**src/rtl/packetizer_seq.sv**
```systemverilog
// packetizer_seq: acquisition sequencer for the ADC packetizer S2MM path.
// Programs the packetizer length register, brackets each acquisition with a
// packetizer reset, issues one DataMover S2MM command per packet into a ring
// buffer, counts completed packets and pulses an interrupt on completion.
module packetizer_seq #(
   parameter int MAX_OUTSTANDING = 4,
   parameter int DRAIN_TIMEOUT   = 1024
) (
   input  logic        aclk,
   input  logic        aresetn,
   input  logic        start,
   input  logic        stop,
   input  logic [15:0] packet_len,
   input  logic [31:0] num_packets,
   input  logic [31:0] base_addr,
   input  logic [15:0] ring_packets,
   output logic [31:0] pkt_config,
   output logic        pkt_resetn,
   input  logic        pkt_done,
   output logic [63:0] m_axis_cmd_tdata,
   output logic        m_axis_cmd_tvalid,
   input  logic        m_axis_cmd_tready,
   output logic        busy,
   output logic        irq,
   output logic [31:0] packets_done,
   output logic        err,
   output logic [2:0]  state
);

   localparam int TO_W = $clog2(DRAIN_TIMEOUT + 1);
   localparam logic [TO_W-1:0] TO_LAST = TO_W'(DRAIN_TIMEOUT - 1);

   typedef enum logic [2:0] {
      S_IDLE  = 3'd0,
      S_ARM   = 3'd1,
      S_RUN   = 3'd2,
      S_DRAIN = 3'd3,
      S_FLUSH = 3'd4,
      S_DONE  = 3'd5
   } state_t;

   state_t          r_state;
   state_t          w_state_nx;
   logic            w_start_ok;

   // Parameters latched on an accepted start
   logic [15:0]     r_len;
   logic [31:0]     r_num;
   logic [31:0]     r_base;
   logic [15:0]     r_ring;

   // Acquisition bookkeeping
   logic [31:0]     r_issued;
   logic [31:0]     r_done;
   logic [15:0]     r_slot;
   logic [31:0]     r_off;
   logic            r_arm_cnt;
   logic [TO_W-1:0] r_to_cnt;
   logic            r_drain_seen;
   logic            r_err;

   // Registered outputs
   logic [63:0]     r_tdata;
   logic            r_tvalid;
   logic [31:0]     r_cfg;
   logic            r_prstn;
   logic            r_busy;
   logic            r_irq;

   logic            w_accept;
   logic            w_cnt_done;
   logic            w_pend_clear;
   logic            w_slot_wrap;
   logic [31:0]     w_bytes;
   logic [31:0]     w_issued_nx;
   logic [31:0]     w_done_nx;
   logic [15:0]     w_slot_nx;
   logic [31:0]     w_off_nx;
   logic [31:0]     w_out_cur;
   logic [31:0]     w_out_nx;
   logic [63:0]     w_tdata_nx;
   logic            w_tvalid_nx;
   logic [31:0]     w_cfg_nx;
   logic            w_prstn_nx;

   // Post-edge view of the counters, so a new command can follow an accept
   // on the very next cycle and accept+done in one cycle nets out.
   always_comb begin
      w_accept     = r_tvalid & m_axis_cmd_tready;
      w_pend_clear = ~r_tvalid | m_axis_cmd_tready;
      w_cnt_done   = pkt_done & ((r_state == S_RUN) | (r_state == S_DRAIN));
      w_bytes      = {14'd0, r_len, 2'd0};
      w_slot_wrap  = (r_ring != 16'd0) && ((r_slot + 16'd1) == r_ring);
      w_issued_nx  = r_issued + {31'd0, w_accept};
      w_done_nx    = r_done + {31'd0, w_cnt_done};
      w_out_cur    = r_issued - r_done;
      w_out_nx     = w_issued_nx - w_done_nx;
      w_slot_nx    = r_slot;
      w_off_nx     = r_off;
      if (w_accept) begin
         if (w_slot_wrap) begin
            w_slot_nx = 16'd0;
            w_off_nx  = 32'd0;
         end else begin
            w_slot_nx = r_slot + 16'd1;
            w_off_nx  = r_off + w_bytes;
         end
      end
   end

   // Next-state and next-output decode
   always_comb begin
      w_state_nx  = r_state;
      w_start_ok  = 1'b0;
      w_tvalid_nx = 1'b0;
      w_tdata_nx  = r_tdata;
      w_cfg_nx    = 32'd0;
      w_prstn_nx  = 1'b0;
      case (r_state)
         S_IDLE: begin
            if (start && (packet_len != 16'd0)) begin
               w_state_nx = S_ARM;
               w_start_ok = 1'b1;
            end
         end
         S_ARM: begin
            if (r_arm_cnt) w_state_nx = S_RUN;
         end
         S_RUN: begin
            // Completion outranks a coincident stop
            if ((r_num != 32'd0) && (w_done_nx == r_num)) w_state_nx = S_DONE;
            else if (stop)                                 w_state_nx = S_DRAIN;
         end
         S_DRAIN: begin
            // Never leave while a command is still waiting for tready
            if (w_pend_clear) begin
               if (r_drain_seen || pkt_done || (w_out_nx == 32'd0)) w_state_nx = S_DONE;
               else if (r_to_cnt == TO_LAST)                        w_state_nx = S_FLUSH;
            end
         end
         S_FLUSH: w_state_nx = S_DONE;
         S_DONE:  w_state_nx = S_IDLE;
         default: w_state_nx = S_IDLE;
      endcase

      if ((w_state_nx == S_RUN) || (w_state_nx == S_DRAIN)) begin
         w_cfg_nx   = {16'd0, r_len};
         w_prstn_nx = 1'b1;
      end

      if (r_tvalid && !m_axis_cmd_tready) begin
         w_tvalid_nx = 1'b1;
      end else if ((w_state_nx == S_RUN) &&
                   (w_out_nx < 32'(MAX_OUTSTANDING)) &&
                   ((r_num == 32'd0) || (w_issued_nx < r_num))) begin
         w_tvalid_nx = 1'b1;
         w_tdata_nx  = {w_issued_nx[7:0], w_bytes[23:0], r_base + w_off_nx};
      end
   end

   // State register
   always_ff @(posedge aclk or negedge aresetn) begin
      if (!aresetn) r_state <= S_IDLE;
      else          r_state <= w_state_nx;
   end

   // Latched parameters, counters and registered outputs
   always_ff @(posedge aclk or negedge aresetn) begin
      if (!aresetn) begin
         r_len        <= 16'd0;
         r_num        <= 32'd0;
         r_base       <= 32'd0;
         r_ring       <= 16'd0;
         r_issued     <= 32'd0;
         r_done       <= 32'd0;
         r_slot       <= 16'd0;
         r_off        <= 32'd0;
         r_arm_cnt    <= 1'b0;
         r_to_cnt     <= '0;
         r_drain_seen <= 1'b0;
         r_err        <= 1'b0;
         r_tdata      <= 64'd0;
         r_tvalid     <= 1'b0;
         r_cfg        <= 32'd0;
         r_prstn      <= 1'b0;
         r_busy       <= 1'b0;
         r_irq        <= 1'b0;
      end else begin
         if (w_start_ok) begin
            r_len    <= packet_len;
            r_num    <= num_packets;
            r_base   <= base_addr;
            r_ring   <= ring_packets;
            r_issued <= 32'd0;
            r_done   <= 32'd0;
            r_slot   <= 16'd0;
            r_off    <= 32'd0;
            r_err    <= 1'b0;
         end else begin
            r_issued <= w_issued_nx;
            r_done   <= w_done_nx;
            r_slot   <= w_slot_nx;
            r_off    <= w_off_nx;
            if (pkt_done && (w_out_cur == 32'd0)) r_err <= 1'b1;
         end

         r_arm_cnt <= (r_state == S_ARM) ? ~r_arm_cnt : 1'b0;

         if (r_state == S_DRAIN) begin
            if (r_to_cnt != TO_LAST) r_to_cnt <= r_to_cnt + 1'b1;
            if (pkt_done)            r_drain_seen <= 1'b1;
         end else begin
            r_to_cnt     <= '0;
            r_drain_seen <= 1'b0;
         end

         r_tdata  <= w_tdata_nx;
         r_tvalid <= w_tvalid_nx;
         r_cfg    <= w_cfg_nx;
         r_prstn  <= w_prstn_nx;
         r_busy   <= (w_state_nx != S_IDLE);
         r_irq    <= (w_state_nx == S_DONE);
      end
   end

   assign state             = r_state;
   assign pkt_config        = r_cfg;
   assign pkt_resetn        = r_prstn;
   assign m_axis_cmd_tdata  = r_tdata;
   assign m_axis_cmd_tvalid = r_tvalid;
   assign busy              = r_busy;
   assign irq               = r_irq;
   assign packets_done      = r_done;
   assign err               = r_err;

endmodule

```
**config.mk**
```make
export PLATFORM = asap7
export DESIGN_NAME = packetizer_seq
export DESIGN_NICKNAME = d
export VERILOG_FILES = /design/src/rtl/packetizer_seq.sv
export SDC_FILE = /design/constraint.sdc
export NUM_CORES = 1
export LEC_CHECK = 0
export BUFFER_PORTS_ARGS = -buffer_cell BUFx2_ASAP7_75t_R
export CAP_MARGIN = 5
export CORE_MARGIN = 0.75
export CORE_UTILIZATION = 30
export CORNER = TC
export DETAILED_ROUTE_END_ITERATION = 10
export PLACE_DENSITY = 0.54
export SLEW_MARGIN = 20
export SYNTH_ARGS = -nofsm -noshare
export SYNTH_HDL_FRONTEND = slang
export SYNTH_SLANG_ARGS = --single-unit
```
**constraint.sdc**
```tcl
# times in ps, capacitances in fF
create_clock -name aclk -period 860 [get_ports aclk]
set_input_delay 129 -clock aclk [delete_from_list [all_inputs] [get_ports aclk]]
set_output_delay 129 -clock aclk [all_outputs]
set_load 1 [all_outputs]
```
**asap7_excerpts/config.mk**
```make
# Excerpt of asap7/config.mk
# The design's config.mk overrides what is set with ?=.
export DONT_USE_CELLS          = *x1p*_ASAP7* *xp*_ASAP7*
export DONT_USE_CELLS          += SDF* ICG*
export IO_PLACER_H             ?= M4
export IO_PLACER_V             ?= M5
export MIN_ROUTING_LAYER       ?= M2
export MIN_CLK_ROUTING_LAYER   ?= M4
export MAX_ROUTING_LAYER       ?= M7
```
**asap7_excerpts/tech.lef**
```lef
# Excerpt of asap7/lef/asap7_tech_1x_201209.lef
LAYER M1
  TYPE ROUTING ;
  DIRECTION VERTICAL ;
  PITCH 0.036 ;
  WIDTH 0.018 ;
END M1
LAYER M2
  TYPE ROUTING ;
  DIRECTION HORIZONTAL ;
  WIDTH 0.018 ;
  PITCH 0.045 0.036 ;
END M2
LAYER M3
  TYPE ROUTING ;
  DIRECTION VERTICAL ;
  PITCH 0.036 ;
  WIDTH 0.018 ;
END M3
LAYER M4
  TYPE ROUTING ;
  DIRECTION HORIZONTAL ;
  PITCH 0.048 ;
  WIDTH 0.024 ;
END M4
LAYER M5
  TYPE ROUTING ;
  DIRECTION VERTICAL ;
  PITCH 0.048 ;
  WIDTH 0.024 ;
END M5
LAYER M6
  TYPE ROUTING ;
  DIRECTION HORIZONTAL ;
  PITCH 0.064 ;
  WIDTH 0.032 ;
END M6
LAYER M7
  TYPE ROUTING ;
  DIRECTION VERTICAL ;
  PITCH 0.064 ;
  WIDTH 0.032 ;
  TYPE ROUTING ;
  DIRECTION VERTICAL ;
END M7
# Excerpt of asap7/lef/asap7sc7p5t_28_R_1x_220121a.lef
SITE asap7sc7p5t
  CLASS CORE ;
  SIZE 0.054 BY 0.270 ;
END asap7sc7p5t
```
**asap7_excerpts/setRC.tcl**
```tcl
# Excerpt of asap7/setRC.tcl
# Resistance in kohm and capacitance in fF, per um of wire. Final timing uses extracted values instead.
set_layer_rc -layer M2 -resistance 4.62311E-02 -capacitance 1.84542E-01
set_layer_rc -layer M3 -resistance 3.63251E-02 -capacitance 1.53955E-01
set_layer_rc -layer M4 -resistance 2.03083E-02 -capacitance 1.89434E-01
set_layer_rc -layer M5 -resistance 1.93005E-02 -capacitance 1.71593E-01
set_layer_rc -layer M6 -resistance 1.18619E-02 -capacitance 1.76146E-01
set_layer_rc -layer M7 -resistance 1.25311E-02 -capacitance 1.47030E-01
set_wire_rc -signal -resistance 3.23151E-02 -capacitance 1.73323E-01
set_wire_rc -clock -resistance 5.13971E-02 -capacitance 1.44549E-01
```
**asap7_excerpts/cells.lib**
```liberty
/* Parts of the Liberty data used for synthesis and timing (excerpt, values as in the source).
   Cells: for some kinds of gate, the type with the most total area after synthesis of run 1. Some
   cells of the worst setup path after layout of run 1 are included. Some of that path's arcs have
   their delay table, in full. The other tables are samples, cut to their first index points. Units
   and nominal conditions, the same in each file, are given once. Other cells, attributes and tables
   are omitted. */
/* asap7/lib/NLDM/asap7sc7p5t_AO_RVT_TT_nldm_211120.lib.gz */
library (asap7sc7p5t_AO_RVT_TT_nldm_211120) {
  delay_model : table_lookup;
  capacitive_load_unit (1,ff);
  leakage_power_unit : "1pW";
  time_unit : "1ps";
  voltage_unit : "1V";
  nom_temperature : 25;
  nom_voltage : 0.7;
  operating_conditions (PVT_0P7V_25C) {
    process : 1;
    temperature : 25;
    voltage : 0.7;
  }
  cell (AO21x1_ASAP7_75t_R) {
    area : 0.08748;
    leakage_power () {
      value : 121.333;
    }
    pin (Y) {
      direction : output;
      function : "(A1 * A2) + (B)";
    }
    pin (A1) {
      direction : input;
      capacitance : 0.556025;
      rise_capacitance : 0.556025;
      fall_capacitance : 0.547479;
    }
    pin (A2) {
      direction : input;
      capacitance : 0.57002;
      rise_capacitance : 0.57002;
      fall_capacitance : 0.56961;
    }
    pin (B) {
      direction : input;
      capacitance : 0.570737;
      rise_capacitance : 0.56451;
      fall_capacitance : 0.570737;
    }
  }
}
/* asap7/lib/NLDM/asap7sc7p5t_INVBUF_RVT_TT_nldm_220122.lib.gz */
library (asap7sc7p5t_INVBUF_RVT_TT_nldm_211120) {
  lu_table_template (delay_template_7x7_x1) {
    variable_1 : input_net_transition;
    variable_2 : total_output_net_capacitance;
  }
  cell (BUFx6f_ASAP7_75t_R) {
    area : 0.1458;
    pin (Y) {
      direction : output;
      function : "A";
      timing () {
        related_pin : "A";
        timing_sense : positive_unate;
        timing_type : combinational;
        cell_rise (delay_template_7x7_x1) {
          index_1 ("5, 10, 20, 40, 80, 160, 320");
          index_2 ("2.88, 5.76, 11.52, 23.04, 46.08, 92.16, 184.32");
          values ( \
            "14.6889, 17.1104, 21.3629, 29.3102, 44.8283, 75.684, 137.297", \
            "16.4199, 18.8364, 23.095, 31.0416, 46.5694, 77.4367, 139.047", \
            "19.7255, 22.1322, 26.3731, 34.3126, 49.7557, 80.5637, 142.182", \
            "24.7103, 27.1907, 31.4782, 39.4574, 54.9336, 85.8037, 147.427", \
            "31.5073, 34.1041, 38.4662, 46.4557, 61.9693, 92.7839, 154.335", \
            "40.4254, 43.3018, 47.886, 55.9021, 71.342, 102.21, 164.215", \
            "51.7087, 55.0676, 60.1395, 68.4044, 83.7605, 114.497, 176.085" \
          );
        }
      }
    }
    pin (A) {
      direction : input;
      capacitance : 1.20287;
      rise_capacitance : 1.20169;
      fall_capacitance : 1.20287;
    }
  }
}
/* asap7/lib/NLDM/asap7sc7p5t_SEQ_RVT_TT_nldm_220123.lib */
library (asap7sc7p5t_SEQ_RVT_TT_nldm_220123) {
  power_lut_template (passive_power_template_7x1) {
    variable_1 : input_transition_time;
  }
  cell (DFFASRHQNx1_ASAP7_75t_R) {
    area : 0.37908;
    leakage_power () {
      value : 288.555;
    }
    pin (QN) {
      direction : output;
      function : "IQN";
    }
    pin (CLK) {
      direction : input;
      capacitance : 0.462899;
      rise_capacitance : 0.462899;
      fall_capacitance : 0.461096;
      internal_power () {
        when : "(!D * !RESETN * !SETN * !QN)";
        rise_power (passive_power_template_7x1) {
          index_1 ("5, 10");
          values ( \
            "0.267014, 0.264108" \
          );
        }
      }
    }
    pin (D) {
      direction : input;
      capacitance : 0.561679;
      rise_capacitance : 0.561679;
      fall_capacitance : 0.558755;
    }
    pin (RESETN) {
      direction : input;
      capacitance : 0.73979;
      rise_capacitance : 0.73979;
      fall_capacitance : 0.737324;
    }
    pin (SETN) {
      direction : input;
      capacitance : 1.07945;
      rise_capacitance : 1.07724;
      fall_capacitance : 1.07945;
    }
    ff (IQN,IQNN) {
      clear : "!SETN";
      clocked_on : "CLK";
      next_state : "!D";
      preset : "!RESETN";
    }
  }
}
/* asap7/lib/NLDM/asap7sc7p5t_SIMPLE_RVT_TT_nldm_211120.lib.gz */
library (asap7sc7p5t_SIMPLE_RVT_TT_nldm_211120) {
  lu_table_template (delay_template_7x7_x1) {
    variable_1 : input_net_transition;
    variable_2 : total_output_net_capacitance;
  }
  cell (AND2x2_ASAP7_75t_R) {
    area : 0.08748;
    pin (Y) {
      direction : output;
      function : "(A * B)";
      timing () {
        related_pin : "B";
        timing_sense : positive_unate;
        timing_type : combinational;
        cell_rise (delay_template_7x7_x1) {
          index_1 ("5, 10, 20, 40, 80, 160, 320");
          index_2 ("1.44, 2.88, 5.76, 11.52, 23.04, 46.08, 92.16");
          values ( \
            "19.3874, 22.9997, 29.2926, 41.028, 63.9819, 109.645, 200.823", \
            "21.042, 24.6474, 30.9179, 42.684, 65.5665, 111.298, 202.421", \
            "24.0901, 27.6689, 33.958, 45.7099, 68.6626, 114.338, 205.529", \
            "29.1856, 32.8519, 39.2134, 50.9233, 73.883, 119.549, 210.757", \
            "35.9253, 39.6315, 46.0417, 57.8838, 80.9535, 126.654, 217.862", \
            "44.7857, 48.6958, 55.1477, 66.9493, 90.0904, 136.087, 227.247", \
            "55.5272, 59.9823, 66.7524, 78.5316, 101.355, 147.208, 238.648" \
          );
        }
      }
    }
    pin (A) {
      direction : input;
      capacitance : 0.483326;
      rise_capacitance : 0.483326;
      fall_capacitance : 0.470103;
    }
    pin (B) {
      direction : input;
      capacitance : 0.526322;
      rise_capacitance : 0.526025;
      fall_capacitance : 0.526322;
    }
  }
  cell (NOR3x2_ASAP7_75t_R) {
    area : 0.2916;
    pin (Y) {
      direction : output;
      function : "(!A * !B * !C)";
      timing () {
        related_pin : "B";
        timing_sense : negative_unate;
        timing_type : combinational;
        cell_fall (delay_template_7x7_x1) {
          index_1 ("5, 10, 20, 40, 80, 160, 320");
          index_2 ("1.44, 2.88, 5.76, 11.52, 23.04, 46.08, 92.16");
          values ( \
            "10.6934, 13.2169, 18.0831, 27.6316, 46.542, 84.2516, 159.557", \
            "12.3146, 14.8671, 19.7299, 29.3453, 48.2533, 85.8795, 161.213", \
            "15.594, 18.2347, 23.1559, 32.7331, 51.7101, 89.3032, 164.609", \
            "20.7118, 24.1255, 30.0652, 39.98, 58.4802, 96.2762, 171.689", \
            "27.6613, 32.4881, 40.3157, 53.0198, 73.2638, 111.068, 186.024", \
            "37.7985, 44.1022, 54.3031, 71.8935, 98.6224, 140.036, 214.932", \
            "52.3274, 60.7868, 74.9478, 98.3399, 134.583, 189.674, 274.251" \
          );
        }
      }
    }
    pin (A) {
      direction : input;
      capacitance : 2.66285;
      rise_capacitance : 2.66285;
      fall_capacitance : 2.65501;
    }
    pin (B) {
      direction : input;
      capacitance : 2.60414;
      rise_capacitance : 2.50222;
      fall_capacitance : 2.60414;
    }
    pin (C) {
      direction : input;
      capacitance : 2.40228;
      rise_capacitance : 2.28919;
      fall_capacitance : 2.40228;
    }
  }
  cell (XNOR2x2_ASAP7_75t_R) {
    area : 0.16038;
    leakage_power () {
      value : 236.537;
    }
    pin (Y) {
      direction : output;
      function : "(A * B) + (!A * !B)";
    }
    pin (A) {
      direction : input;
      capacitance : 0.972655;
      rise_capacitance : 0.968393;
      fall_capacitance : 0.972655;
    }
    pin (B) {
      direction : input;
      capacitance : 0.940348;
      rise_capacitance : 0.940348;
      fall_capacitance : 0.83577;
    }
  }
}
```
Cells and area after synthesis of run 1, for the excerpt's cell types.
Instances and area: DFFASRHQNx1 (number 300, area 113.724 sq um); XNOR2x2 (number 216, area 34.642 sq um); AO21x1 (number 232, area 20.295 sq um); AND2x2 (number 201, area 17.583 sq um); BUFx6f (number 7, area 1.021 sq um); NOR3x2 (number 1, area 0.292 sq um); types not in the excerpt (47) (number 1924, area 196.291 sq um); total (number 2881, area 383.848 sq um).

Cell delays on the worst setup path of the routed design of run 1. With extracted wires. A load is pins plus wire; the timer also models wire resistance, so a delay can differ from the table's value at that load.

Path type: register -> register. Launch clock arrival: 92.7 ps.

Arc by arc: DFFASRHQNx1 (arc CLK->QN, edges rise->fall, wire delay to the input 0.0 ps, slew at the input 15.6 ps, load 5.77 fF, cell delay 84.1 ps); INVx1 (arc A->Y, edges fall->rise, wire delay to the input 0.3 ps, slew at the input 57.7 ps, load 4.55 fF, cell delay 40.4 ps); AND5x1 (arc D->Y, edges rise->rise, wire delay to the input 0.4 ps, slew at the input 53.6 ps, load 1.29 fF, cell delay 49.5 ps); BUFx6f (arc A->Y, edges rise->rise, wire delay to the input 0.1 ps, slew at the input 21.4 ps, load 18.77 fF, cell delay 25.2 ps); BUFx3 (arc A->Y, edges rise->rise, wire delay to the input 14.3 ps, slew at the input 55.5 ps, load 8.05 fF, cell delay 37.6 ps); AO31x2 (arc A1->Y, edges rise->rise, wire delay to the input 0.8 ps, slew at the input 30.1 ps, load 4.05 fF, cell delay 33.3 ps); AO211x2 (arc A1->Y, edges rise->rise, wire delay to the input 1.0 ps, slew at the input 26.2 ps, load 3.05 fF, cell delay 37.7 ps); AND2x2 (arc B->Y, edges rise->rise, wire delay to the input 0.4 ps, slew at the input 20.5 ps, load 1.40 fF, cell delay 24.1 ps); AND4x1 (arc C->Y, edges rise->rise, wire delay to the input 0.1 ps, slew at the input 11.6 ps, load 2.12 fF, cell delay 37.8 ps); AND3x1 (arc C->Y, edges rise->rise, wire delay to the input 0.3 ps, slew at the input 27.2 ps, load 0.99 fF, cell delay 28.5 ps); AOI211x1 (arc A2->Y, edges rise->fall, wire delay to the input 0.1 ps, slew at the input 15.3 ps, load 5.10 fF, cell delay 42.7 ps); BUFx3 (arc A->Y, edges fall->fall, wire delay to the input 1.1 ps, slew at the input 76.5 ps, load 2.25 fF, cell delay 37.4 ps); NAND2x1 (arc B->Y, edges fall->rise, wire delay to the input 0.2 ps, slew at the input 12.6 ps, load 0.69 fF, cell delay 10.8 ps); AND5x1 (arc E->Y, edges rise->rise, wire delay to the input 0.1 ps, slew at the input 15.6 ps, load 0.70 fF, cell delay 41.8 ps); AND5x1 (arc D->Y, edges rise->rise, wire delay to the input 0.1 ps, slew at the input 16.2 ps, load 1.77 fF, cell delay 46.0 ps); AND5x2 (arc B->Y, edges rise->rise, wire delay to the input 0.1 ps, slew at the input 25.1 ps, load 3.15 fF, cell delay 43.6 ps); OA31x2 (arc A3->Y, edges rise->rise, wire delay to the input 0.3 ps, slew at the input 23.8 ps, load 1.27 fF, cell delay 30.0 ps); OR3x1 (arc B->Y, edges rise->rise, wire delay to the input 0.1 ps, slew at the input 12.9 ps, load 4.75 fF, cell delay 32.5 ps); NOR3x2 (arc B->Y, edges rise->fall, wire delay to the input 0.7 ps, slew at the input 46.8 ps, load 7.42 fF, cell delay 34.5 ps); BUFx6f (arc A->Y, edges fall->fall, wire delay to the input 0.7 ps, slew at the input 43.0 ps, load 16.93 fF, cell delay 33.9 ps); NAND2x1 (arc B->Y, edges fall->rise, wire delay to the input 7.5 ps, slew at the input 36.1 ps, load 0.63 fF, cell delay 16.3 ps); OA21x2 (arc B->Y, edges rise->rise, wire delay to the input 0.0 ps, slew at the input 29.9 ps, load 0.64 fF, cell delay 25.2 ps).

Arrival time: 914.0 ps. Required time: 932.2 ps. Slack: 18.2 ps.

==> reports/metrics.yaml, run 1 <==
logic_synthesis:
  seq_area_frac_synth: 0.296
  synth_area_um2: 384
  ys.flop_type: "DFFASRHQNx1"
  synth.most_common_cell: "DFFASRHQNx1"
  synth_seq_cells: 300
  yosysUniqueCellTypes: 53
  syn_avg_cell_area_um2: 0.133
  ys_async_sr_fraction: 1.00
  yosysWarnings: 1
  yosys.area.top_type: "DFFASRHQNx1"
  ys_top_cells_by_area: "DFFASRHQNx1 (30%), XNOR2x2 (9.0%), AO21x1 (5.3%), AND2x2 (4.6%), NOR2x1 (4.3%)"
  syn_inst: 2881
  synth_top_area_share: 0.296
  synth_common_cells: "DFFASRHQNx1 (300), AO21x1 (232), INVx1 (224)"
critical_path:
  worst_path_max_delay_cell: "DFFASRHQNx1"
  rr_worst_depth: 21
  cp_data_required_time_ps: 932
  max_stage_delay_ps: 84
  critPathArrivalTime_ps: 914
  cp_max_fo: 18
  critPathLaunchType: "flip-flop"
  r2r-end: "m_axis_cmd_tdata[49]$_DFFE_PN0P_"
  crit_path_cell_trace: "INVx1 -> AND5x1 -> BUFx6f -> BUFx3 -> AO31x2 -> AO211x2 -> AND2x2 -> AND4x1 -> AND3x1 -> AOI211x1 -> BUFx3 -> NAND2x1 -> AND5x1 -> AND5x1 -> AND5x2 -> OA31x2 -> OR3x1 -> NOR3x2 -> BUFx6f -> NAND2x1 -> OA21x2"
  path_class: "flip-flop to flip-flop"
  crit_family: "simple AND/OR/NAND/NOR gates"
  rrSetupSlack_ps: 18
  crit_top_cell: "AND5x1"
  end_kind: "flip-flop"
  crit_buf_inv: 5
  r2r-start: "r_issued[1]$_DFF_PN0_"
clock_tree:
  tritoncts: "built"
  clock_latency_ps: 96
  htreeDepth: 1
  cts_buffers: 20
  hold_buffers: 0
  clkSinkCount: 300
  cts.path.max_buffers: 3
  cts.clk_slew.worst_paths_ps: 16
  root_buffer: "BUFx8"
global_routing:
  grt_pass1_wl_mm: 15.9
  overflow: 0
  grt_max_degree: 131
  grt_pass1_vias: 26000
  grtUsageTotal: 0.0912
die:
  std_cell_rows: 132
  dieHeight_um: 37.3
  boundaryPins: 238
  dieWidth_um: 37.3
  die_area_um2: 1390
  coreArea_um2: 1270
  start_util: 0.301
sta:
  period_needed_ps: 842
  slew_viol_final: 0
  hold_viol: 0
  setup_slack_ps: 18.2
  period_share: 0.979
  max_freq_mhz: 1190
  worstMarginPinSlew_ps: 206
  setup_viol: 0
  fin_worst_skew_ps: 12.5
  rsz0062_at_grt: "false"
  relSlewSlack: 0.355
routing:
  wl_per_cell_um: 2.89
  drtIter0Drc: 634
  antenna_left: 0
  viasPerCell: 7.88
  drt_pass1_iterations: 5
  drcViolationCount: 0
  drt-total-wl_mm: 10.9
  vias: 29700
pwr:
  swShare: 0.405
  vdd_drop_max_uv: 1660
  internal_power_mw: 1.15
  switchingPower_mw: 0.785
  pwr-share-seq: 0.293
  p_leak_nw: 390
  finalPower_mw: 1.94
  pwr-share-comb: 0.527
  p_clk_frac: 0.180
  power.density_nw_per_um2: 4460
job:
  drv_cap: 0
placement:
  port-buffer-count: 213
  place_ws_ps: -11.2
  gp_congestion: 0.594
  dp_hpwl_mm: 8.61
finish:
  postLayoutCoreUtil: 0.341
  syn2layout_area_growth_pct: 13.1
  final_nets: 3536
  diodes: 0
  drive_gt1_frac: 0.390
run_status:
  status: "finished, final reports clean"
min_path:
  hp-class: "input port to asynchronous set/reset pin"
## layout by cell type, fill, tap and decap left out, types with 8 or more instances in the layout
cell type,n
OR5x1,38
DFFASRHQNx1,300
BUFx6f,13
BUFx16f,19
AO21x1,232
OR4x1,80
AND4x1,51
AO221x1,17
MAJx2,75
NOR3x1,19
AOI21x1,26
OA211x2,49
AO31x2,27
NAND3x1,17
INVx1,224
OA21x2,113
AND5x1,30
TIELOx1,24
OR3x1,123
BUFx2,213
XOR2x2,87
TIEHIx1,300
OAI21x1,50
AO32x1,32
OA31x2,21
NOR2x1,188
XNOR2x2,216
NAND2x1,169
AND2x2,201
AOI221x1,8
AND3x1,108
AO22x1,9
AOI211x1,34
AOI22x1,9
OA22x2,19
BUFx3,152
OR2x2,77
AO211x2,9
## routing by layer
metal | wire (µm) | part of all wire | track usage | up-vias
M3 | 5370 | 0.49 | 0.189 | 1582
M1 | - | - | - | 10800
M7 | 0 | 0 | 0 | -
M5 | 168 | 0.015 | 0.0103 | 0
M6 | 0 | 0 | 0 | 0
M4 | 876 | 0.080 | 0.0178 | 169
M2 | 4480 | 0.41 | 0.225 | 17200
## worst max-delay path by stage
stage                                startpoint                          endpoint  cells after the start
final                     r_issued[1]$_DFF_PN0_  m_axis_cmd_tdata[49]$_DFFE_PN0P_                     21
after global routing      r_issued[1]$_DFF_PN0_  m_axis_cmd_tdata[47]$_DFFE_PN0P_                     21
after CTS                 r_issued[2]$_DFF_PN0_  m_axis_cmd_tdata[49]$_DFFE_PN0P_                     21
after detailed placement               pkt_done  m_axis_cmd_tdata[49]$_DFFE_PN0P_                     21
after global placement        m_axis_cmd_tready  m_axis_cmd_tdata[49]$_DFFE_PN0P_                     23
after floorplan               m_axis_cmd_tready  m_axis_cmd_tdata[27]$_DFFE_PN0P_                     22
## layout make-up
| type | instances | area [µm²] |
|---|---|---|
| Clock inverter | 10 | 1.12 |
| Fill cell | 6294 | 840 |
| Clock buffer | 26 | 7.16 |
| Tie cell | 324 | 14.2 |
| Timing Repair Buffer | 383 | 32.4 |
| Sequential cell | 300 | 114 |
| Inverter | 228 | 10.0 |
| Tap cell | 331 | 9.65 |
| Multi-Input combinational cell | 2171 | 246 |
## cell families after synthesis
group,count (synthesis),share of synthesized area
and+or+nand+nor,1108,0.271
AOI/OAI and AO/OA,678,0.214
buffers and inverters,408,0.0627
xor gates and xnor gates,304,0.127
DFF,300,0.296
adders and majority gates,81,0.0288
other,2,0.000228
## worst reg2reg max path, delay by kind of cell, from the launching register on
family	cells	stage delay [ps]
compound gates	5	171
flops	1	84
simple gates	11	375
buf+inv	5	191
## power groups by stage
stage | clock, mW | sequential [mW] | combinational (mW)
6_report | 0.348 | 0.568 | 1.02
2_1_floorplan | 0 | 0.512 | 0.912
3_3_place_gp | 0 | 0.578 | 1.02
3_5_place_dp | 0 | 0.577 | 1.02
4_1_cts | 0.353 | 0.570 | 1.02
5_1_grt | 0.367 | 0.577 | 1.07
## per-stage QoR
step	cells	setup TNS, ps	cell area, µm²	hold slack (ps)
after global placement	3731	-30.6	425	66.8
after floorplan	3203	0	398	63.7
after global routing	3773	0	434	29.5
after CTS	3767	0	433	41.0
final	3773	0	434	31.0
after detailed placement	3731	-185	425	67.1
## registers in the layout, summed over array words and instances, names as in the netlist
register and cells:
state 3, pkt_config 16, r_off 32, r_drain_seen 1
r_len 16, busy 1, m_axis_cmd_tvalid 1, r_issued 32
packets_done 32, r_arm_cnt 1, r_ring 16, r_num 32
r_base 32, r_slot 16, irq 1, err 1
r_to_cnt 11, m_axis_cmd_tdata 56
## what timing repair did
action | CTS | global route
gates resized for setup | 0 | 0
setup buffers | 0 | 3
endpoints found under the setup margin | 0 | 30
(Power assumes the default switching activity.)
==> run 2: changes to the inputs <==
--- a/config.mk
+++ b/config.mk
@@ -11,6 +11,7 @@
 export CORE_UTILIZATION = 30
 export CORNER = TC
 export DETAILED_ROUTE_END_ITERATION = 10
+export MAX_ROUTING_LAYER = M5
 export PLACE_DENSITY = 0.54
 export SLEW_MARGIN = 20
 export SYNTH_ARGS = -nofsm -noshare
==> run 2 against run 1 <==
Hold slack gained 5.5 ps. Clock skew shrank 1.2 ps. Wire length shrank 0.29%. Power grew 0.14%. Global-route usage grew 2.7 points. Via count shrank 1.6%. Register-to-register slack gained 8 ps. Fmax grew 0.93%. Cell count shrank 0.42%. Flip-flop and latch count is the same. Core utilization is essentially flat. Clock power shrank 1%.
==> reports/metrics.yaml, run 2 (synthesis results as in run 1) <==
global_routing:
  grt_pass1_wl_mm: 15.8  # -0.66%
  grtUsageTotal: 0.118  # +0.0270
  overflow: 0  # unchanged
  grt_max_degree: 130  # -0.76%
  grt_pass1_vias: 25700  # -0.98%
routing:
  vias: 29300  # -1.6%
  antenna_left: 0  # unchanged
  drtIter0Drc: 594  # -6.3%
  wl_per_cell_um: 2.89  # +0.13%
  viasPerCell: 7.79  # -1.2%
  drt_pass1_iterations: 4  # -1
  drcViolationCount: 0  # unchanged
  drt-total-wl_mm: 10.9  # -0.29%
finish:
  largest_reg_flops: 56  # unchanged
  fill_cells: 6172  # -1.9%
  drive_gt1_frac: 0.387  # -0.00285
  diodes: 0  # unchanged
  syn2layout_area_growth_pct: 13.0  # about the same
  fin_area_um2: 434  # about the same
  final_nets: 3523  # -0.37%
  postLayoutCoreUtil: 0.341  # about the same
  finalNonFillerCells: 3757  # -0.42%
  layout_common_cells: "DFFASRHQNx1 (300), TIEHIx1 (300), AO21x1 (232), INVx1 (224), XNOR2x2 (216)"
pwr:
  p_leak_nw: 388  # -0.47%
  pwr-share-comb: 0.531  # +0.004
  vdd_drop_max_uv: 1980  # +19%
  power.density_nw_per_um2: 4470  # +0.22%
  p_clk_frac: 0.177  # -0.003
  internal_power_mw: 1.15  # -0.11%
  switchingPower_mw: 0.789  # +0.51%
  swShare: 0.406  # +0.00148
  pwr-share-seq: 0.292  # about the same
sta:
  fin_setup_tns_ps: 0  # unchanged
  max_freq_mhz: 1200  # +0.93%
  rsz0062_at_grt: "false"
  hold_viol: 0  # unchanged
  worstMarginPinSlew_ps: 229  # +22.6 ps
  relSlewSlack: 0.285  # -0.0706
  period_share: 0.970  # -0.00905
  fin_worst_skew_ps: 11.4  # -1.17 ps
  setup_viol: 0  # unchanged
  period_needed_ps: 834  # -7.78 ps
  setup_slack_ps: 26.0  # +7.78 ps
  slew_viol_final: 0  # unchanged
die:
  coreArea_um2: 1270  # unchanged
  start_util: 0.301  # unchanged
  dieWidth_um: 37.3  # unchanged
  boundaryPins: 238  # unchanged
  die_area_um2: 1390  # unchanged
  dieHeight_um: 37.3  # unchanged
  std_cell_rows: 132  # unchanged
critical_path:
  critPathArrivalTime_ps: 907  # -7 ps
  path_class: "flip-flop to flip-flop"
  cp_data_required_time_ps: 933  # about the same
  end_kind: "flip-flop"
  rr_worst_depth: 18  # -14%
  critPathLaunchType: "flip-flop"
  cp_max_fo: 23  # +5
job:
  drv_cap: 0  # unchanged
clock_tree:
  tritoncts: "built"
  hold_buffers: 0  # unchanged
  cts.clk_slew.worst_paths_ps: 16  # about the same
  htreeDepth: 1  # unchanged
  ctsResizeCount: 0  # unchanged
  cts.path.max_buffers: 3  # unchanged
  root_buffer: "BUFx8"
  clkSinkCount: 300  # unchanged
  cts_buffers: 20  # unchanged
  cts_setup_buffers: 0  # unchanged
  clock_latency_ps: 97  # about the same
placement:
  gp_congestion: 0.651  # +9.6%
  place_ws_ps: -7.82  # +3.39 ps
  dpl-instance-area_um2: 423  # -0.27%
  dp_hpwl_mm: 8.62  # about the same
  port-buffer-count: 213  # unchanged
  dp_cells: 3719  # -0.32%
run_status:
  status: "finished, final reports clean"
min_path:
  hp-class: "input port to asynchronous set/reset pin"
[run 2: cell count changes in the layout (fill, tap and decap cells not counted), sizes merged]
cell and change:
BUF -16, CKINVDC +3, INV -3
[run 2: worst max-delay path, cell delays in order, from the launching register on]
cell	delay, ps
DFFASRHQNx1	61
OR4x1	65
NOR3x1	86
OA211x2	75
OA21x2	29
AOI22x1	33
AOI211x1	45
NAND3x1	30
OA211x2	35
OA211x2	43
OR3x1	21
AND5x1	48
AND5x2	49
OA31x2	30
OR3x1	33
NOR3x2	27
BUFx6f	29
NAND2x1	21
OA21x2	25
[run 2: worst paths after layout]
kind,startpoint,endpoint,slack (ps)
hold / removal,aresetn,r_base[21]$_DFFE_PN0P_,36
setup / recovery,r_issued[3]$_DFF_PN0_,m_axis_cmd_tdata[40]$_DFFE_PN0P_,26
hold reg to reg,r_arm_cnt$_DFF_PN0_,r_arm_cnt$_DFF_PN0_,68
min in group aclk,ring_packets[5],r_ring[5]$_DFFE_PN0P_,50
max in group asynchronous,aresetn,packets_done[17]$_DFF_PN0_,611
setup reg to reg,r_issued[3]$_DFF_PN0_,m_axis_cmd_tdata[40]$_DFFE_PN0P_,26
[run 2: area by class of cell]
type | instances | area (µm²) | share of cell area
Tie cell | 324 | 14.2 | 0.0327
Clock inverter | 10 | 1.90 | 0.00437
Tap cell | 331 | 9.65 | 0.0222
Multi-Input combinational cell | 2171 | 246 | 0.567
Clock buffer | 23 | 6.71 | 0.0155
Sequential cell | 300 | 114 | 0.262
Inverter | 228 | 10.0 | 0.0231
Timing Repair Buffer | 370 | 31.8 | 0.0732
[run 2: metal layers]
layer | vias up | global-route usage | wire length [µm]
M1 | 10800 | - | -
M2 | 16800 | 0.223 | 4460
M3 | 1510 | 0.186 | 5330
M4 | 180 | 0.0192 | 862
M5 | 0 | 0.0123 | 211
M6 | 0 | - | 0
M7 | - | - | 0
[run 2: power groups by stage]
stage               sequential (mW)  combinational, mW  clock (mW)
floorplan                     0.512              0.912           0
global placement              0.577               1.02           0
detailed placement            0.575               1.02           0
CTS                           0.569               1.02       0.349
global route                  0.576               1.08       0.362
finish                        0.567               1.03       0.344
[run 2: metrics by stage]
stage	hold WS [ps]	total power [mW]
6_report	36.4	1.94
5_1_grt	35.0	2.02
4_1_cts	43.9	1.94
3_5_place_dp	67.3	1.59
3_3_place_gp	66.3	1.59
2_1_floorplan	63.7	1.42
==> run 3: changes to the inputs <==
--- a/config.mk
+++ b/config.mk
@@ -8,11 +8,11 @@
 export BUFFER_PORTS_ARGS = -buffer_cell BUFx2_ASAP7_75t_R
 export CAP_MARGIN = 5
 export CORE_MARGIN = 0.75
-export CORE_UTILIZATION = 30
+export CORE_UTILIZATION = 40
 export CORNER = TC
 export DETAILED_ROUTE_END_ITERATION = 10
 export MAX_ROUTING_LAYER = M5
-export PLACE_DENSITY = 0.54
+export PLACE_DENSITY = 0.67
 export SLEW_MARGIN = 20
 export SYNTH_ARGS = -nofsm -noshare
 export SYNTH_HDL_FRONTEND = slang
==> run 3 against run 2 <==
Highest routed layer unchanged. Fmax shrank 1.1%. Non-clock buffer count decreased by 32. Clock-buffer cell count unchanged.
==> reports/metrics.yaml, run 3 (synthesis results as in run 1) <==
pwr:
  finalPower_mw: 1.92  # -0.95%
  p_leak_nw: 380  # -2.0%
  vdd_drop_max_uv: 1750  # -12%
  power.density_nw_per_um2: 4480  # +0.16%
routing:
  wl_per_cell_um: 2.70  # -6.5%
  drt_pass1_iterations: 4  # unchanged
  vias: 29400  # +0.32%
  drt-total-wl_mm: 9.95  # -8.4%
  drcViolationCount: 0  # unchanged
  viasPerCell: 7.98  # +2.4%
  antenna_left: 0  # unchanged
  drtIter0Drc: 650  # +9.4%
die:
  std_cell_rows: 114  # -14%
  dieWidth_um: 32.5  # -13%
  boundaryPins: 238  # unchanged
  coreArea_um2: 952  # -25%
  die_area_um2: 1050  # -24%
  dieHeight_um: 32.5  # -13%
  start_util: 0.403  # +0.102
clock_tree:
  root_buffer: "BUFx8"
  clkSinkCount: 300  # unchanged
  clock_latency_ps: 99  # +2 ps
  tritoncts: "built"
  cts.path.max_buffers: 3  # unchanged
  htreeDepth: 1  # unchanged
  cts_setup_buffers: 0  # unchanged
  ctsResizeCount: 0  # unchanged
  cts.clk_slew.worst_paths_ps: 17  # +2 ps
  hold_buffers: 0  # unchanged
  cts_buffers: 20  # unchanged
finish:
  drive_gt1_frac: 0.381  # -0.00560
  largest_reg_flops: 56  # unchanged
  layout_common_cells: "DFFASRHQNx1 (300), TIEHIx1 (300), AO21x1 (232), INVx1 (224), XNOR2x2 (216)"
  diodes: 0  # unchanged
  final_nets: 3491  # -0.91%
  fill_cells: 4917  # -20%
  syn2layout_area_growth_pct: 11.8
critical_path:
  path_class: "flip-flop to flip-flop"
  r2r-start: "r_issued[1]$_DFF_PN0_"
  cp_max_fo: 29  # +26%
  critPathLaunchType: "flip-flop"
  cp_data_required_time_ps: 932  # about the same
  r2r-end: "m_axis_cmd_tdata[47]$_DFFE_PN0P_"
  end_kind: "flip-flop"
  rr_worst_depth: 19  # +1
  rrSetupSlack_ps: 17  # -9 ps
  critPathArrivalTime_ps: 915  # +8 ps
sta:
  relSlewSlack: 0.176  # -0.109
  fin_worst_skew_ps: 14.5  # +3.15 ps
  fin_setup_tns_ps: 0  # unchanged
  rsz0062_at_grt: "false"
  max_freq_mhz: 1190  # -1.1%
  setup_viol: 0  # unchanged
  worstMarginPinSlew_ps: 264  # +34.8 ps
  slew_viol_final: 0  # unchanged
  period_needed_ps: 843  # +9.11 ps
  period_share: 0.980  # +0.0106
  hold_viol: 0  # unchanged
job:
  drv_cap: 0  # unchanged
run_status:
  status: "finished, final reports clean"
min_path:
  hp-class: "input port to asynchronous set/reset pin"
global_routing:
  grt_pass1_wl_mm: 14.7  # -6.6%
  grtUsageTotal: 0.144  # +0.0254
  grt_max_degree: 132  # +1.5%
  overflow: 0  # unchanged
  grt_pass1_vias: 25700  # -0.28%
placement:
  gp_congestion: 0.688  # +5.6%
  port-buffer-count: 213  # unchanged
  dp_hpwl_mm: 7.88  # -8.6%
run 3: changes by cell type in the layout (fill, tap and decap cells not counted):
cell	change
BUFx10	+2
BUFx16f	-2
BUFx3	-27
BUFx6f	-5
CKINVDCx8	-1
INVx4	+3
INVx5	-2
INVx6	+1
run 3: worst max path at each step:
stage,startpoint,to,slack (ps),cells after the start
floorplan,m_axis_cmd_tready,m_axis_cmd_tdata[27]$_DFFE_PN0P_,30,22
global placement,pkt_done,m_axis_cmd_tdata[24]$_DFFE_PN0P_,5,20
detailed placement,pkt_done,m_axis_cmd_tdata[23]$_DFFE_PN0P_,2,20
CTS,r_slot[5]$_DFFE_PN0P_,m_axis_cmd_tdata[30]$_DFFE_PN0P_,27,21
global route,r_issued[1]$_DFF_PN0_,m_axis_cmd_tdata[48]$_DFFE_PN0P_,8,19
finish,r_issued[1]$_DFF_PN0_,m_axis_cmd_tdata[47]$_DFFE_PN0P_,17,19
run 3: stage by stage:
step | utilization | setup slack (ps) | hold slack (ps) | instance area [µm²] | instances
2_1_floorplan | - | 29.6 | 63.7 | 398 | 3203
3_3_place_gp | 0.440 | 5.45 | 67.0 | 419 | 3644
3_5_place_dp | 0.440 | 2.20 | 67.2 | 419 | 3644
4_1_cts | 0.449 | 27.2 | 47.3 | 428 | 3678
5_1_grt | 0.451 | 8.24 | 33.4 | 429 | 3681
6_report | 0.451 | 16.9 | 35.7 | 429 | 3681
run 3: layout make-up:
type | instances | area (µm²) | share of cell area
clock inverter | 11 | 1.75 | 0.00408
inverter | 228 | 10.0 | 0.0234
clock buffer | 23 | 6.71 | 0.0156
sequential | 300 | 114 | 0.265
tie | 324 | 14.2 | 0.0330
multi-input combinational | 2171 | 246 | 0.573
tap | 286 | 8.34 | 0.0194
timing repair buffer | 338 | 28.4 | 0.0663
run 3: critical path, cell delays in order, from the launching register on:
cell	delay, ps
DFFASRHQNx1	85
INVx1	40
AND5x1	50
BUFx10	27
AND3x1	50
XNOR2x2	46
OR4x1	51
NAND2x1	38
OAI21x1	21
OA211x2	38
OA211x2	46
OR3x1	33
AND5x1	30
AND5x2	37
OA21x2	27
OR4x2	55
NOR3x2	25
BUFx6f	31
BUFx3	29
OA21x2	21
run 3: layer usage:
layer	up-vias	wire length, µm	track usage	part of all wire
M4	204	1030	0.0226	0.10
M2	16600	3750	0.267	0.38
M5	0	186	0.0132	0.019
M7	-	0	-	0
M6	0	0	-	0
M1	10700	-	-	-
M3	1849	4980	0.232	0.50
run 3: report_power, final:
part	total [mW]	leakage [nW]	switching, mW	internal [mW]
registers	0.570	46.4	0.147	0.422
clock network	0.340	11.9	0.167	0.173
logic	1.01	322	0.464	0.549
